<file path="src/rtl/ecc_scrubber.sv">
// ---------------------------------------------------------------------------
// ecc_scrubber
//   Background scrubber for a small memory protected by a 13-bit extended
//   Hamming code (SEC-DED over 8 data bits). Each pass walks addresses
//   0..NUM_WORDS-1. For each word it reads the codeword, decodes it, and
//   writes back the corrected codeword when a single-bit error is found.
//   Uncorrectable (double) errors are counted and reported, and the word is
//   left as it is. Passes are started by a scrub_start pulse, or
//   periodically after INTERVAL idle cycles while scrub_en is high. The
//   scrubber only touches memory in cycles where the functional port leaves
//   it free (mem_busy=0).
//
// Ports
//   clk            rising-edge clock
//   rst            synchronous, active-high reset
//   scrub_en       enable periodic passes
//   scrub_start    one-cycle request for a pass (ignored while busy)
//   mem_busy       functional port owns the memory this cycle
//   mem_rdata      codeword, valid the cycle after mem_rd_en
//   mem_addr       scrub address
//   mem_rd_en      read strobe
//   mem_wr_en      write-back strobe
//   mem_wdata      corrected codeword for write-back
//   busy           pass in progress
//   pass_done      one-cycle pulse as the last word of a pass retires
//   corr_count     corrected-error count, saturating at 255
//   uncorr_count   uncorrectable-error count, saturating at 255
//   err_irq        one-cycle pulse per uncorrectable word
//   last_err_addr  address of the most recent uncorrectable word
// ---------------------------------------------------------------------------
module ecc_scrubber #(
  parameter int ADDR_W    = 4,
  parameter int NUM_WORDS = 16,
  parameter int INTERVAL  = 64
) (
  input  logic              clk,
  input  logic              rst,
  input  logic              scrub_en,
  input  logic              scrub_start,
  input  logic              mem_busy,
  input  logic [12:0]       mem_rdata,
  output logic [ADDR_W-1:0] mem_addr,
  output logic              mem_rd_en,
  output logic              mem_wr_en,
  output logic [12:0]       mem_wdata,
  output logic              busy,
  output logic              pass_done,
  output logic [7:0]        corr_count,
  output logic [7:0]        uncorr_count,
  output logic              err_irq,
  output logic [ADDR_W-1:0] last_err_addr
);

  localparam int                CNT_W     = (INTERVAL > 1) ? $clog2(INTERVAL) : 1;
  localparam logic [CNT_W-1:0]  CNT_LAST  = CNT_W'(INTERVAL - 1);
  localparam logic [ADDR_W-1:0] ADDR_LAST = ADDR_W'(NUM_WORDS - 1);

  typedef enum logic [2:0] {
    S_IDLE,
    S_READ,
    S_CHECK,
    S_WRITE,
    S_NEXT
  } state_e;

  state_e              state_q, state_d;
  logic [ADDR_W-1:0]   addr_q, addr_d;
  logic [CNT_W-1:0]    cnt_q, cnt_d;
  logic [12:0]         wdata_q, wdata_d;
  logic [7:0]          corr_q, corr_d;
  logic [7:0]          uncorr_q, uncorr_d;
  logic [ADDR_W-1:0]   last_q, last_d;

  logic                rd_strobe, wr_strobe, done_pulse, irq_pulse;

  // -------------------------------------------------------------------------
  // Decoder. The syndrome is the XOR of the positions of all set bits 1..12.
  // The overall parity covers bits 0..12, so a single flip anywhere makes it
  // odd. Odd parity with syndrome 0 means bit 0 itself flipped. Even parity
  // with a non-zero syndrome is a double error. Odd parity pointing past
  // position 12 can't be a single error either.
  // -------------------------------------------------------------------------
  logic [3:0]  syndrome;
  logic        parity;
  logic [12:0] corrected;
  logic        fixable;
  logic        uncorrectable;

  // NOTE: every signal written in an always_comb gets a default value first.
  // Without it, a path that skips an assignment would infer a latch.
  always_comb begin
    syndrome      = '0;
    fixable       = 1'b0;
    uncorrectable = 1'b0;
    for (int i = 1; i < 13; i++) begin
      if (mem_rdata[i]) syndrome = syndrome ^ 4'(i);
    end
    parity    = ^mem_rdata;
    // A zero syndrome selects bit 0, which is exactly the overall-parity fix.
    corrected = mem_rdata ^ (13'd1 << syndrome);
    if (parity) begin
      if (syndrome <= 4'd12) fixable       = 1'b1;
      else                   uncorrectable = 1'b1;
    end else if (syndrome != 4'd0) begin
      uncorrectable = 1'b1;
    end
  end

  // -------------------------------------------------------------------------
  // Next-state and strobe logic
  // -------------------------------------------------------------------------
  always_comb begin
    state_d    = state_q;
    addr_d     = addr_q;
    cnt_d      = cnt_q;
    wdata_d    = wdata_q;
    corr_d     = corr_q;
    uncorr_d   = uncorr_q;
    last_d     = last_q;
    rd_strobe  = 1'b0;
    wr_strobe  = 1'b0;
    done_pulse = 1'b0;
    irq_pulse  = 1'b0;

    unique case (state_q)
      S_IDLE: begin
        // A start request and interval expiry in the same cycle give one pass.
        if (scrub_start || (scrub_en && (cnt_q == CNT_LAST))) begin
          cnt_d   = '0;
          state_d = S_READ;
        end else if (scrub_en) begin
          cnt_d = cnt_q + CNT_W'(1);
        end else begin
          cnt_d = '0;
        end
      end

      S_READ: begin
        if (!mem_busy) begin
          rd_strobe = 1'b1;
          state_d   = S_CHECK;
        end
      end

      S_CHECK: begin
        if (fixable) begin
          wdata_d = corrected;
          state_d = S_WRITE;
        end else if (uncorrectable) begin
          irq_pulse = 1'b1;
          last_d    = addr_q;
          if (uncorr_q != 8'hFF) uncorr_d = uncorr_q + 8'd1;
          state_d   = S_NEXT;
        end else begin
          state_d = S_NEXT;
        end
      end

      S_WRITE: begin
        if (!mem_busy) begin
          wr_strobe = 1'b1;
          if (corr_q != 8'hFF) corr_d = corr_q + 8'd1;
          state_d   = S_NEXT;
        end
      end

      S_NEXT: begin
        if (addr_q == ADDR_LAST) begin
          addr_d     = '0;
          done_pulse = 1'b1;
          state_d    = S_IDLE;
        end else begin
          addr_d  = addr_q + ADDR_W'(1);
          state_d = S_READ;
        end
      end

      default: state_d = S_IDLE;
    endcase
  end

  // -------------------------------------------------------------------------
  // State registers
  // -------------------------------------------------------------------------
  // NOTE: registers are updated with non-blocking assignments. Then every
  // flop samples the values from before the edge, whatever order the
  // statements appear in.
  always_ff @(posedge clk) begin
    if (rst) begin
      state_q  <= S_IDLE;
      addr_q   <= '0;
      cnt_q    <= '0;
      wdata_q  <= '0;
      corr_q   <= '0;
      uncorr_q <= '0;
      last_q   <= '0;
    end else begin
      state_q  <= state_d;
      addr_q   <= addr_d;
      cnt_q    <= cnt_d;
      wdata_q  <= wdata_d;
      corr_q   <= corr_d;
      uncorr_q <= uncorr_d;
      last_q   <= last_d;
    end
  end

  // -------------------------------------------------------------------------
  // Outputs. The strobes and pulses are masked by rst. A reset that lands
  // while a write-back is pending must not let that write reach the memory
  // in the same cycle.
  // -------------------------------------------------------------------------
  assign mem_addr      = addr_q;
  assign mem_wdata     = wdata_q;
  assign mem_rd_en     = rd_strobe  & ~rst;
  assign mem_wr_en     = wr_strobe  & ~rst;
  assign pass_done     = done_pulse & ~rst;
  assign err_irq       = irq_pulse  & ~rst;
  assign busy          = (state_q != S_IDLE);
  assign corr_count    = corr_q;
  assign uncorr_count  = uncorr_q;
  assign last_err_addr = last_q;

endmodule

</file>
<file path="config.mk">
export PLATFORM = ihp-sg13g2
export DESIGN_NAME = ecc_scrubber
export DESIGN_NICKNAME = d
export VERILOG_FILES = /design/src/rtl/ecc_scrubber.sv
export SDC_FILE = /design/constraint.sdc
export NUM_CORES = 1
export LEC_CHECK = 0
export BUFFER_PORTS_ARGS = -buffer_cell sg13g2_buf_2
export CORE_UTILIZATION = 30
export DETAILED_ROUTE_END_ITERATION = 6
export PLACE_DENSITY = 0.47
export SETUP_SLACK_MARGIN = 0.1
export SYNTH_ARGS = -nofsm -noshare
export SYNTH_HDL_FRONTEND = slang
export SYNTH_SLANG_ARGS = --single-unit
</file>
<file path="constraint.sdc">
create_clock -name clk -period 1.74 [get_ports clk]
set_input_delay 0.087 -clock clk [delete_from_list [all_inputs] [get_ports clk]]
set_output_delay 0.087 -clock clk [all_outputs]
set_load 0.05 [all_outputs]
</file>
-- After elaboration in Yosys (flattened, before gate mapping)
Cells that the tools add are included.
- output and inout bits: 42
- word-level logic and storage cells: 88
- input port bits: 18
- flip-flop bits (word level): 46
- add/sub/neg operators: 4
- shifts and indexed selects: 1
- reduce and logical (&&, ||, !) cells: 11
- bitwise logic cells: 19
- magnitude comparators: 1
- eq/ne operators: 11
- mux-type cells: 34
- operators by type and width (kind ; number):
    $mux W3 ; 8
    $mux W4 ; 6
    $add A8 B1 Y8 const B ; 2
    $ne A8 B8 Y1 const B ; 2
    $mux W1 ; 15
    $pmux W3 S5 ; 1
    $reduce_xor A13 Y1 ; 1
    $shl A1 B4 Y13 const A ; 1
    $xor A13 B13 Y13 ; 1
    $mux W6 ; 2
    $not A2 Y2 ; 6
    $reduce_and A3 Y1 ; 3
    $add A6 B1 Y6 const B ; 1
    $eq A3 B2 Y1 const B ; 2
    $eq A6 B6 Y1 const B ; 1
    $ne A2 B2 Y1 const B ; 3
    $not A3 Y3 ; 2
    $add A4 B1 Y4 const B ; 1
    $and A1 B1 Y1 ; 4
    $eq A4 B4 Y1 const B ; 1
    $le A4 B4 Y1 const B ; 1
    $mux W2 ; 2
    $reduce_and A4 Y1 ; 1
    $reduce_bool A4 Y1 ; 1
    other kinds (9) ; 13

-- Longest topological paths before layout
Gate-level depths: netlist (run 1).
- word-level depth: 27
- mapped depth: 10
- depth with buffers taken out: 7

-- Worst setup path after synthesis (run 1)
Ideal clock, no wire load.
- kind: input to output
- start: input mem_rdata[11]
- end: output err_irq
- required time: 1.653 ns
- stages on the path: 9
- setup slack: 0.194 ns
- path buffers: 3
- data arrival time: 1.459 ns
- path through: xor2_1 -> xnor2_1 -> xnor2_1 -> buf_2 -> nor2_1 -> a221oi_1 -> buf_4 -> buf_8 -> nor3_1
- cells in the longest elaborated chain, start to end: 10
- elaborated cells between the ends (all ways): 15
- those cells by class: order compare (1); mux (10); bitwise (2); reduce/logical (2)
- RTL lines (item ; RTL line ; text):
    from (decl) ; 41 ; input logic [12:0] mem_rdata,
    $mux W4 ; 96 ; if (mem_rdata[i]) syndrome = syndrome ^ 4'(i);
    $not A2 Y2 (no line) ; - ;
    $mux W4 ; 96 ;
    $le A4 B4 Y1 or $reduce_bool A4 Y1 (tied branches) ; 102, 104 ;
    $mux W1, on equally long branches ; 102, 104 ;
    $mux W1 ; 101 ; if (parity) begin
    $mux W1 ; 149 ; end else if (uncorrectable) begin
    $mux W1 (*) ; 146 ; if (fixable) begin
    $mux W1 (*) ; 125 ; unique case (state_q)
    $and A1 B1 Y1 (*) ; 218 ; assign err_irq = irq_pulse & ~rst;
    to (decl) ; 50 ; output logic err_irq,
Every way passes the cells marked *; elsewhere a longest branch is shown, timed or not.

-- Worst setup path after layout (run 1)
- start: input mem_rdata[7]
- end: register wdata_q[1] (netlist: mem_wdata[1])
- cells in the longest elaborated chain, start to end: 12
- elaborated cells between the ends (all ways): 17
- those cells by class: order compare (1); shift (1); mux (8); bitwise (5); reduce/logical (2)
- RTL lines (item ; RTL line ; text):
    $mux W3 ; 96 ;
    $mux W4 ; 96 ;
    $not A2 Y2 (no line) or $mux W4 (tied branches) ; - ;
    $mux W4 or $not A2 Y2 (tied branches) ; - ;
    $mux W4 ; 96 ;
    $not A3 Y3 (no line) ; - ;
    $mux W4 (2 in series) ; 96 ;
    $le A4 B4 Y1 ; 102 ; if (syndrome <= 4'd12) fixable = 1'b1;
    $mux W1 ; 102 ;
    $mux W1 ; 101 ;
    $reduce_and A2 Y1 (no line) ; - ;
    to (signal assigned) ; 201 ; wdata_q <= wdata_d;
    to (decl) ; 69 ; logic [12:0] wdata_q, wdata_d;
Several ways; a longest one is shown, not always the timed one.
A chain may end at the register's enable or synchronous reset.

==> results of run 1 <==
## cell type report
type	instances	area share, %
multi-input cells	242	40.0
flip-flops and latches	46	34.9
repair buffers	122	17.1
tie cells	46	5.17
clock buffers	9	2.02
inverters	7	0.591
clock inverters	2	0.169
## layer usage
layer | GRT usage (%) | part of all wire, % | vias up | wire length (um)
Metal1 | - | - | 1394 | -
Metal2 | 13.2 | 56 | 1098 | 5880
Metal3 | 8.09 | 42 | 38 | 4400
Metal4 | 0 | 1.9 | 0 | 196
Metal5 | 0 | 0 | - | 0
## sequential cells by signal (all words and copies together) (netlist names)
register       flops
uncorr_count       8
corr_count         8
mem_wdata         13
state_q            3
mem_addr           4
last_err_addr      4
cnt_q              6
## synth_stat cells
master / number / area [um2]
nand3b_1: 6 / 76.2
or2_1: 3 / 27.2
buf_4: 1 / 14.5
buf_2: 3 / 27.2
mux2_1: 6 / 109
or4_1: 1 / 14.5
xor2_1: 20 / 290
xnor2_1: 29 / 421
inv_1: 7 / 38.1
nand4_1: 9 / 98.0
nor2_2: 1 / 10.9
a21oi_1: 26 / 236
and2_1: 4 / 36.3
o21ai_1: 6 / 54.4
and3_1: 2 / 25.4
buf_1: 11 / 79.8
nor3_1: 38 / 345
nor4_1: 6 / 65.3
mux2_2: 1 / 20.0
nand3_1: 10 / 90.7
nor2_1: 35 / 254
nor2b_1: 9 / 81.6
a221oi_1: 4 / 58.1
buf_8: 3 / 70.8
nand2b_1: 6 / 54.4
and4_1: 3 / 43.5
a21o_1: 2 / 25.4
tiehi: 1 / 7.26
dfrbpq_1: 46 / 2250
nand2_1: 15 / 109
## cells by family (layout without fill, tap and decap cells)
kind of cell / after synthesis / after routing / synth area share, %
AOI/OAI and AO/OA: 38 / 38 / 7.42
and+or+nand+nor: 148 / 148 / 26.4
other: 1 / 46 / 0.144
DFF: 46 / 46 / 44.7
muxes: 7 / 7 / 2.56
xor gates and xnor gates: 49 / 49 / 14.1
buffers and inverters: 25 / 140 / 4.57
## path summary, 6_finish.rpt
path | slack, ps | startpoint | end
setup / recovery | 100 | mem_rdata[7] | mem_wdata[1]
hold / removal | 100 | scrub_start | cnt_q[4]
hold reg to reg | 290 | mem_wdata[1] | mem_wdata[1]
setup reg to reg | 410 | state_q[1] | mem_wdata[10]
## worst max-delay path, stage by stage
cell	delay, ps
buf_16	60
xnor2_1	130
xnor2_1	130
buf_1	100
buf_1	70
buf_1	70
buf_2	80
buf_1	60
buf_1	60
buf_1	60
buf_1	70
buf_2	70
xnor2_1	160
buf_1	120
nand4_1	130
xnor2_1	150
nor3_2	90
nor3_1	50
## what timing repair did
item	4_1_cts	5_1_grt
setup buffers	16	16
setup endpoints to repair	1	7
hold buffers	0	0
pin swaps	5	16
resized for setup	0	14
## per-stage QoR
stage	cells	worst slack (ps)	TNS (ps)	total power [W]	util, %
after detailed placement	431	22.3	0	0.00261	36.9
after global routing	474	-7.86	-7.86	0.00332	40.1
after global placement	431	34.5	0	0.00260	36.9
final	474	101	0	0.00314	40.1
after CTS	458	121	0	0.00308	38.5
after floorplan	359	194	0	0.00236	-
## power groups by stage
stage / clock, W / combinational, W / sequential [W]
after floorplan: 0 / 0.000631 / 0.00173
after global placement: 0 / 0.000962 / 0.00164
after detailed placement: 0 / 0.000966 / 0.00164
after CTS: 0.000455 / 0.00101 / 0.00162
after global routing: 0.000486 / 0.00121 / 0.00163
final: 0.000428 / 0.00110 / 0.00162
==> flow_summary.yaml, run 1 <==
clocking:
  cts_tree: "built"
  clk_pin_slew_ps: 50
  cts-htree-levels: 3
  worstSkewPairLatency_ps: 230
  clock-sinks: 46
  root_buffer: "buf_4"
  ctsLongestPathBuffers: 2
  cts_buffers: 9
die:
  dieArea_um2: 27100
  die_w_um: 165
  tap_cells: 0
  coreArea_um2: 16100
  start_util_pct: 31.3
  die_h_um: 165
  pin_count: 60
  fp-row-count: 33
global_routing:
  overflow: 0
  grt_pass1_vias: 2521
  grt_max_degree: 9
  grt_first_pass_wirelength_um: 16000
  grtUsageTotal_pct: 5.20
  grt_antenna_before_repair: 0
power_and_ir_drop:
  netSwitchingFraction_pct: 30.5
  power_density_nw_per_um2: 487
  power_frac_comb_pct: 34.9
  p_int_w: 0.00218
  p_switching_w: 0.000960
  leakage_nw: 621
  clock_power_share_pct: 13.6
  max-vdd-ir-drop_mv: 3.45
  seq_power_share_pct: 51.5
routing:
  post-route-drc-count: 0
  vias_per_cell: 5.34
  initialDrtViolationCount: 109
  wl_um: 10500
  drtPass1Iterations: 4
  vias: 2530
  antenna_left: 0
  wl_per_cell_um: 22.1
timing:
  worst_hold_slack_ps: 103
  hold_viol_final: 0
  slew_headroom_pct: 88.0
  fmax_ghz: 0.610
  setup_viol: 0
  slew_viol_final: 0
  fin_skew_ps: 3.89
  rsz0062_at_grt: "true"
  post-route-period-util_pct: 94.2
  fin_crit_ps: 1640
  fanout_violations: 0
  tightest_slew_ps: 301
final_layout:
  synthToLayoutAreaGrowth_pct: 28.1
  fin_area_um2: 6450
  seq_area_um2: 2250
  final_cell_mix: "buf_2, buf_1, dfrbpq_1, tiehi, nor3_1"
  final_common_cell: "buf_2"
  fillers: 1057
  n_antenna_cell: 0
  fin_nets: 492
  drive_above_1_share_pct: 16.9
  multi_input_area_um2: 2580
synthesis:
  ys_types: 30
  synth_seq_cells: 46
  syn_area_um2: 5040
  syn_inst: 314
  syn_area_per_cell_um2: 16.0
  yosys_warnings: 1
  synth_seq_area_share_pct: 44.7
setup_path:
  r2r_cells: 6
  crit_required_ps: 1850
  arrival_ps: 1750
  start_kind: "input port"
  crit_fanout: 4
  crit_type: "input port to flip-flop"
  cp-end-kind: "flip-flop"
worst_hold_path:
  hold_path_class: "input port to flip-flop"
  min_path_cells: 4
status:
  status: "complete, no violations"
placed_design:
  placed_area_um2: 5950
  port_buffers: 59
  hpwl_um: 7870
  gp_congestion: 0.498
run:
  maxCapViolCount: 0
Power figures use the tool's default switching activity.
==> inputs of run 2 (changes only) <==
==> constraint.sdc (replaced) <==
create_clock -name clk -period 1.74 [get_ports clk]
set_input_delay 0.174 -clock clk [delete_from_list [all_inputs] [get_ports clk]]
set_output_delay 0.174 -clock clk [all_outputs]
set_load 0.05 [all_outputs]
==> run 2 against run 1 <==
Against the previous run: fmax grew 3.1%; sequential share of layout area decreased by 1.1 points; largest power group unchanged; clock skew up 4.6 ps; wire length increased by 1.4%; final area is 3.3% higher; worst setup slack better by 50 ps.
==> flow_summary.yaml, run 2 (synthesis results as in run 1) <==
status:
  status: "complete, no violations"
routing:
  wl_per_cell_um: 22.1
  antenna_left: 0
  drtPass1Iterations: 4
  vias: 2555
  vias_per_cell: 5.32
  initialDrtViolationCount: 102
  wl_um: 10600
  post-route-drc-count: 0
final_layout:
  final_common_cell: "buf_2"
  final_cell_mix: "buf_2, buf_1, dfrbpq_1, tiehi, nor2_1"
  synthToLayoutAreaGrowth_pct: 32.3
  fillers: 1049
  layout.cells.non_filler: 480
  multi_input_area_um2: 2630
  fin_area_um2: 6660
  seq_area_um2: 2250
  largest_reg_flops: 13
  post-route-util_pct: 41.4
  drive_above_1_share_pct: 20.2
  n_antenna_cell: 0
  fin_nets: 498
timing:
  fin_crit_ps: 1590
  fin_skew_ps: 8.44
  hold_viol_final: 0
  tightest_slew_ps: 309
  post-route-period-util_pct: 91.3
  finalSetupTns_ps: 0
  setup_viol: 0
  rsz0062_at_grt: "true"
  fanout_violations: 0
  slew_viol_final: 0
  fmax_ghz: 0.629
  slew_headroom_pct: 87.7
clocking:
  cts_tree: "built"
  cts_hold_buffers: 0
  clk_pin_slew_ps: 50
  cts_buffers: 9
  root_buffer: "buf_4"
  clock-sinks: 46
  worstSkewPairLatency_ps: 230
  cts-htree-levels: 3
  ctsLongestPathBuffers: 2
setup_path:
  rr_startpoint: "state_q[2]"
  r2r_end: "corr_count[4]"
  path_cells: "buf_2 > xnor2_1 > xnor2_1 > buf_2 > buf_1 > nor3_1 > nand2b_1 > a221oi_1 > buf_4 > buf_16 > nor3_2 > buf_8"
  max_stage_delay_ps: 180
  start_kind: "input port"
  crit_fanout: 6
  slowest_stage: "a221oi_1"
  crit_type: "input port to output pin"
  crit_required_ps: 1570
  cp-end-kind: "output pin"
  r2r_setup_slack_ps: 430
  r2r_cells: 7
  arrival_ps: 1410
die:
  coreArea_um2: 16100
  die_w_um: 165
  fp-row-count: 33
  pin_count: 60
  tap_cells: 0
  dieArea_um2: 27100
  start_util_pct: 31.3
  die_h_um: 165
power_and_ir_drop:
  power_density_nw_per_um2: 491
  max-vdd-ir-drop_mv: 3.84
  total_power_w: 0.00327
  leakage_nw: 612
global_routing:
  grt_pass1_vias: 2655
  grtUsageTotal_pct: 5.29
  overflow: 0
  grt_antenna_before_repair: 0
  grt_first_pass_wirelength_um: 16500
  grt_max_degree: 9
placed_design:
  dp.cells: 435
  gp_congestion: 0.511
  placed_area_um2: 6030
  hpwl_um: 7940
  port_buffers: 59
worst_hold_path:
  min_to: "cnt_q[4]"
  min_path_cells: 4
  hold_path_class: "input port to flip-flop"
  hp-start: "scrub_start"
run:
  maxCapViolCount: 0
run 2: cell count changes in the layout (fill, tap and decap cells not counted), sizes merged:
cell / previous run / this run
buf: 131 / 137
run 2: critical path, delay by kind of cell:
kind	cells	cell delay [ps]
AOI/OAI and AO/OA	1	180
and+or+nand+nor	3	160
buffers and inverters	6	610
xor gates and xnor gates	2	290
run 2: what timing repair did:
action | CTS | global route
pin swaps | 9 | 21
setup endpoints to repair | 1 | 18
gates resized for setup | 1 | 24
setup buffers | 22 | 12
run 2: area by class of cell:
class | instances | share of cell area (%)
multi-input combinational | 242 | 39.5
clock inverter | 2 | 0.163
inverter | 7 | 0.572
tie | 46 | 5.01
clock buffer | 9 | 1.96
timing repair buffer | 128 | 19.0
sequential | 46 | 33.8
run 2: worst max-delay path by stage:
stage          cells past startpoint               to  slack [ps]          from
2_1_floorplan                      8  uncorr_count[0]         240  mem_rdata[7]
3_3_place_gp                      10          err_irq          10  mem_rdata[7]
3_5_place_dp                      10          err_irq          -5  mem_rdata[7]
4_1_cts                           10          err_irq         110  mem_rdata[3]
5_1_grt                           17     mem_wdata[9]          10  mem_rdata[1]
6_report                          12          err_irq         150  mem_rdata[5]
run 2: per-layer routing:
layer / GRT usage [%] / vias up / wire length, um
Metal1: - / 1400 / -
Metal2: 13.1 / 1120 / 5910
Metal3: 8.48 / 35 / 4550
Metal4: 0.0676 / 0 / 164
Metal5: 0 / - / 0
run 2: power breakdown:
group	switching [W]	total (W)	internal, W
Clock	0.000242	0.000437	0.000194
Sequential	0.0000540	0.00162	0.00156
Combinational	0.000701	0.00122	0.000516
Total	0.000997	0.00327	0.00228
run 2: through the flow:
| step | setup slack, ps | hold WS (ps) |
|---|---|---|
| floorplan | 238 | 270 |
| detailed placement | -4.71 | 287 |
| finish | 151 | 189 |
| global route | 12.6 | 196 |
| global placement | 9.67 | 287 |
| CTS | 112 | 177 |
==> inputs of run 3 (changes only) <==
- RECOVER_POWER: not set -> 50
==> run 3 against run 2 <==
Against the previous run: total power shrank 0.42%; first-iteration DRC count shrank 24%; combinational power about the same; worst setup slack got worse by 4.8 ps; via count fell by 0.47%; clock-buffer cell count unchanged; clock power is essentially flat; worst hold slack hardly changed; die area did not move; fmax down 0.30%; sequential power hardly changed; critical path depth increased by 5; critical path type is now input port to flip-flop; critical endpoint is now mem_wdata[9].
==> flow_summary.yaml, run 3 (synthesis results as in run 1) <==
status:
  status: "complete, no violations"
routing:
  wl_per_cell_um: 22.1
  wl_um: 10600
  antenna_left: 0
  post-route-drc-count: 0
  initialDrtViolationCount: 78
  vias: 2543
  drtPass1Iterations: 4
  vias_per_cell: 5.30
final_layout:
  final_common_cell: "buf_1"
  synthToLayoutAreaGrowth_pct: 30.9
  drive_above_1_share_pct: 12.5
  largest_reg_flops: 13
  fin_nets: 498
  fin_area_um2: 6600
  post-route-util_pct: 40.9
  n_antenna_cell: 0
  final_cell_mix: "buf_1, dfrbpq_1, tiehi, nor2_1, nor3_1"
clocking:
  worstSkewPairLatency_ps: 230
  clk_pin_slew_ps: 50
  cts_buffers: 9
  root_buffer: "buf_4"
  clock-sinks: 46
  ctsLongestPathBuffers: 2
  cts_tree: "built"
  cts-htree-levels: 3
  cts_hold_buffers: 0
setup_path:
  r2r_setup_slack_ps: 430
  start_kind: "input port"
  r2r_cells: 7
  worst-path-buf-inv: 10
  max_stage_delay_ps: 150
  r2r_end: "corr_count[4]"
  crit_required_ps: 1850
  cp-end-kind: "flip-flop"
  crit_type: "input port to flip-flop"
  crit_family: "buffers and inverters"
  rr_startpoint: "state_q[2]"
  crit_top_cell: "buf_1"
  slowest_stage: "xnor2_1"
  path_cells: "buf_2 > xnor2_1 > xnor2_1 > buf_1 > buf_2 > buf_1 > buf_1 > buf_1 > buf_1 > buf_1 > xnor2_1 > buf_2 > buf_1 > nand4_1 > xnor2_1 > nor3_1 > nor3_1"
  arrival_ps: 1710
  crit_fanout: 4
die:
  tap_cells: 0
  pin_count: 60
  die_w_um: 165
  dieArea_um2: 27100
  start_util_pct: 31.3
  die_h_um: 165
  coreArea_um2: 16100
  fp-row-count: 33
timing:
  rsz0062_at_grt: "true"
  slew_viol_final: 0
  post-route-period-util_pct: 91.6
  fin_skew_ps: 6.25
  worst_hold_slack_ps: 189
  tightest_slew_ps: 303
  slew_headroom_pct: 87.9
  fmax_ghz: 0.627
  setup_viol: 0
  fanout_violations: 0
  hold_viol_final: 0
  fin_crit_ps: 1590
global_routing:
  grt_first_pass_wirelength_um: 16500
  grt_antenna_before_repair: 0
  overflow: 0
  grt_max_degree: 9
  grt_pass1_vias: 2655
  grtUsageTotal_pct: 5.29
power_and_ir_drop:
  total_power_w: 0.00326
  power_density_nw_per_um2: 494
  leakage_nw: 613
  max-vdd-ir-drop_mv: 3.83
placed_design:
  placed_area_um2: 6030
  port_buffers: 59
  gp_congestion: 0.511
  hpwl_um: 7940
worst_hold_path:
  hold_path_class: "input port to flip-flop"
  min_path_cells: 4
  hp-start: "scrub_start"
  min_to: "cnt_q[4]"
run:
  maxCapViolCount: 0
[run 3: changes by cell type in the layout (fill, tap and decap cells not counted)]
cell,delta
buf_1,+37
buf_2,-37
[run 3: cell type report]
type	count	area (um2)
fill	1060	9510
sequential	46	2250
timing repair buffer	128	1200
tie	46	334
clock inverter	2	10.9
multi-input combinational	242	2630
clock buffer	9	131
inverter	7	38.1
[run 3: routing by layer]
layer	global-route usage [%]	wire length, um
Metal5	0	0
Metal4	0.0676	157
Metal2	13.1	5890
Metal3	8.48	4550
[run 3: metrics by stage]
step / std cells / setup WS, ps / setup TNS, ps
global placement: 435 / 9.67 / 0
CTS: 468 / 112 / 0
finish: 480 / 146 / 0
detailed placement: 435 / -4.71 / -4.71
global route: 480 / 12.6 / 0
floorplan: 359 / 238 / 0
[run 3: worst max path at each step]
| stage | startpoint | to | cells past startpoint |
|---|---|---|---|
| CTS | mem_rdata[3] | err_irq | 10 |
| finish | mem_rdata[5] | mem_wdata[9] | 17 |
| floorplan | mem_rdata[7] | uncorr_count[0] | 8 |
| detailed placement | mem_rdata[7] | err_irq | 10 |
| global route | mem_rdata[1] | mem_wdata[9] | 17 |
| global placement | mem_rdata[7] | err_irq | 10 |
[run 3: what timing repair did]
action	CTS	global route
setup buffers	22	12
endpoints found under the setup margin	1	18
pin swaps	9	21
resized for setup	1	24
[run 3: worst register-to-register path, delay by kind of cell, from the launching register on]
family	cells	stage delay (ps)
XOR/XNOR	1	110
flip-flops	1	240
AO/OA/AOI/OAI	1	150
AND/OR/NAND/NOR	5	690
[run 3: where the power goes]
part | internal (W) | switching, W | total, W
registers | 0.00156 | 0.0000527 | 0.00162
logic | 0.000502 | 0.000701 | 0.00120
clock network | 0.000194 | 0.000243 | 0.000438
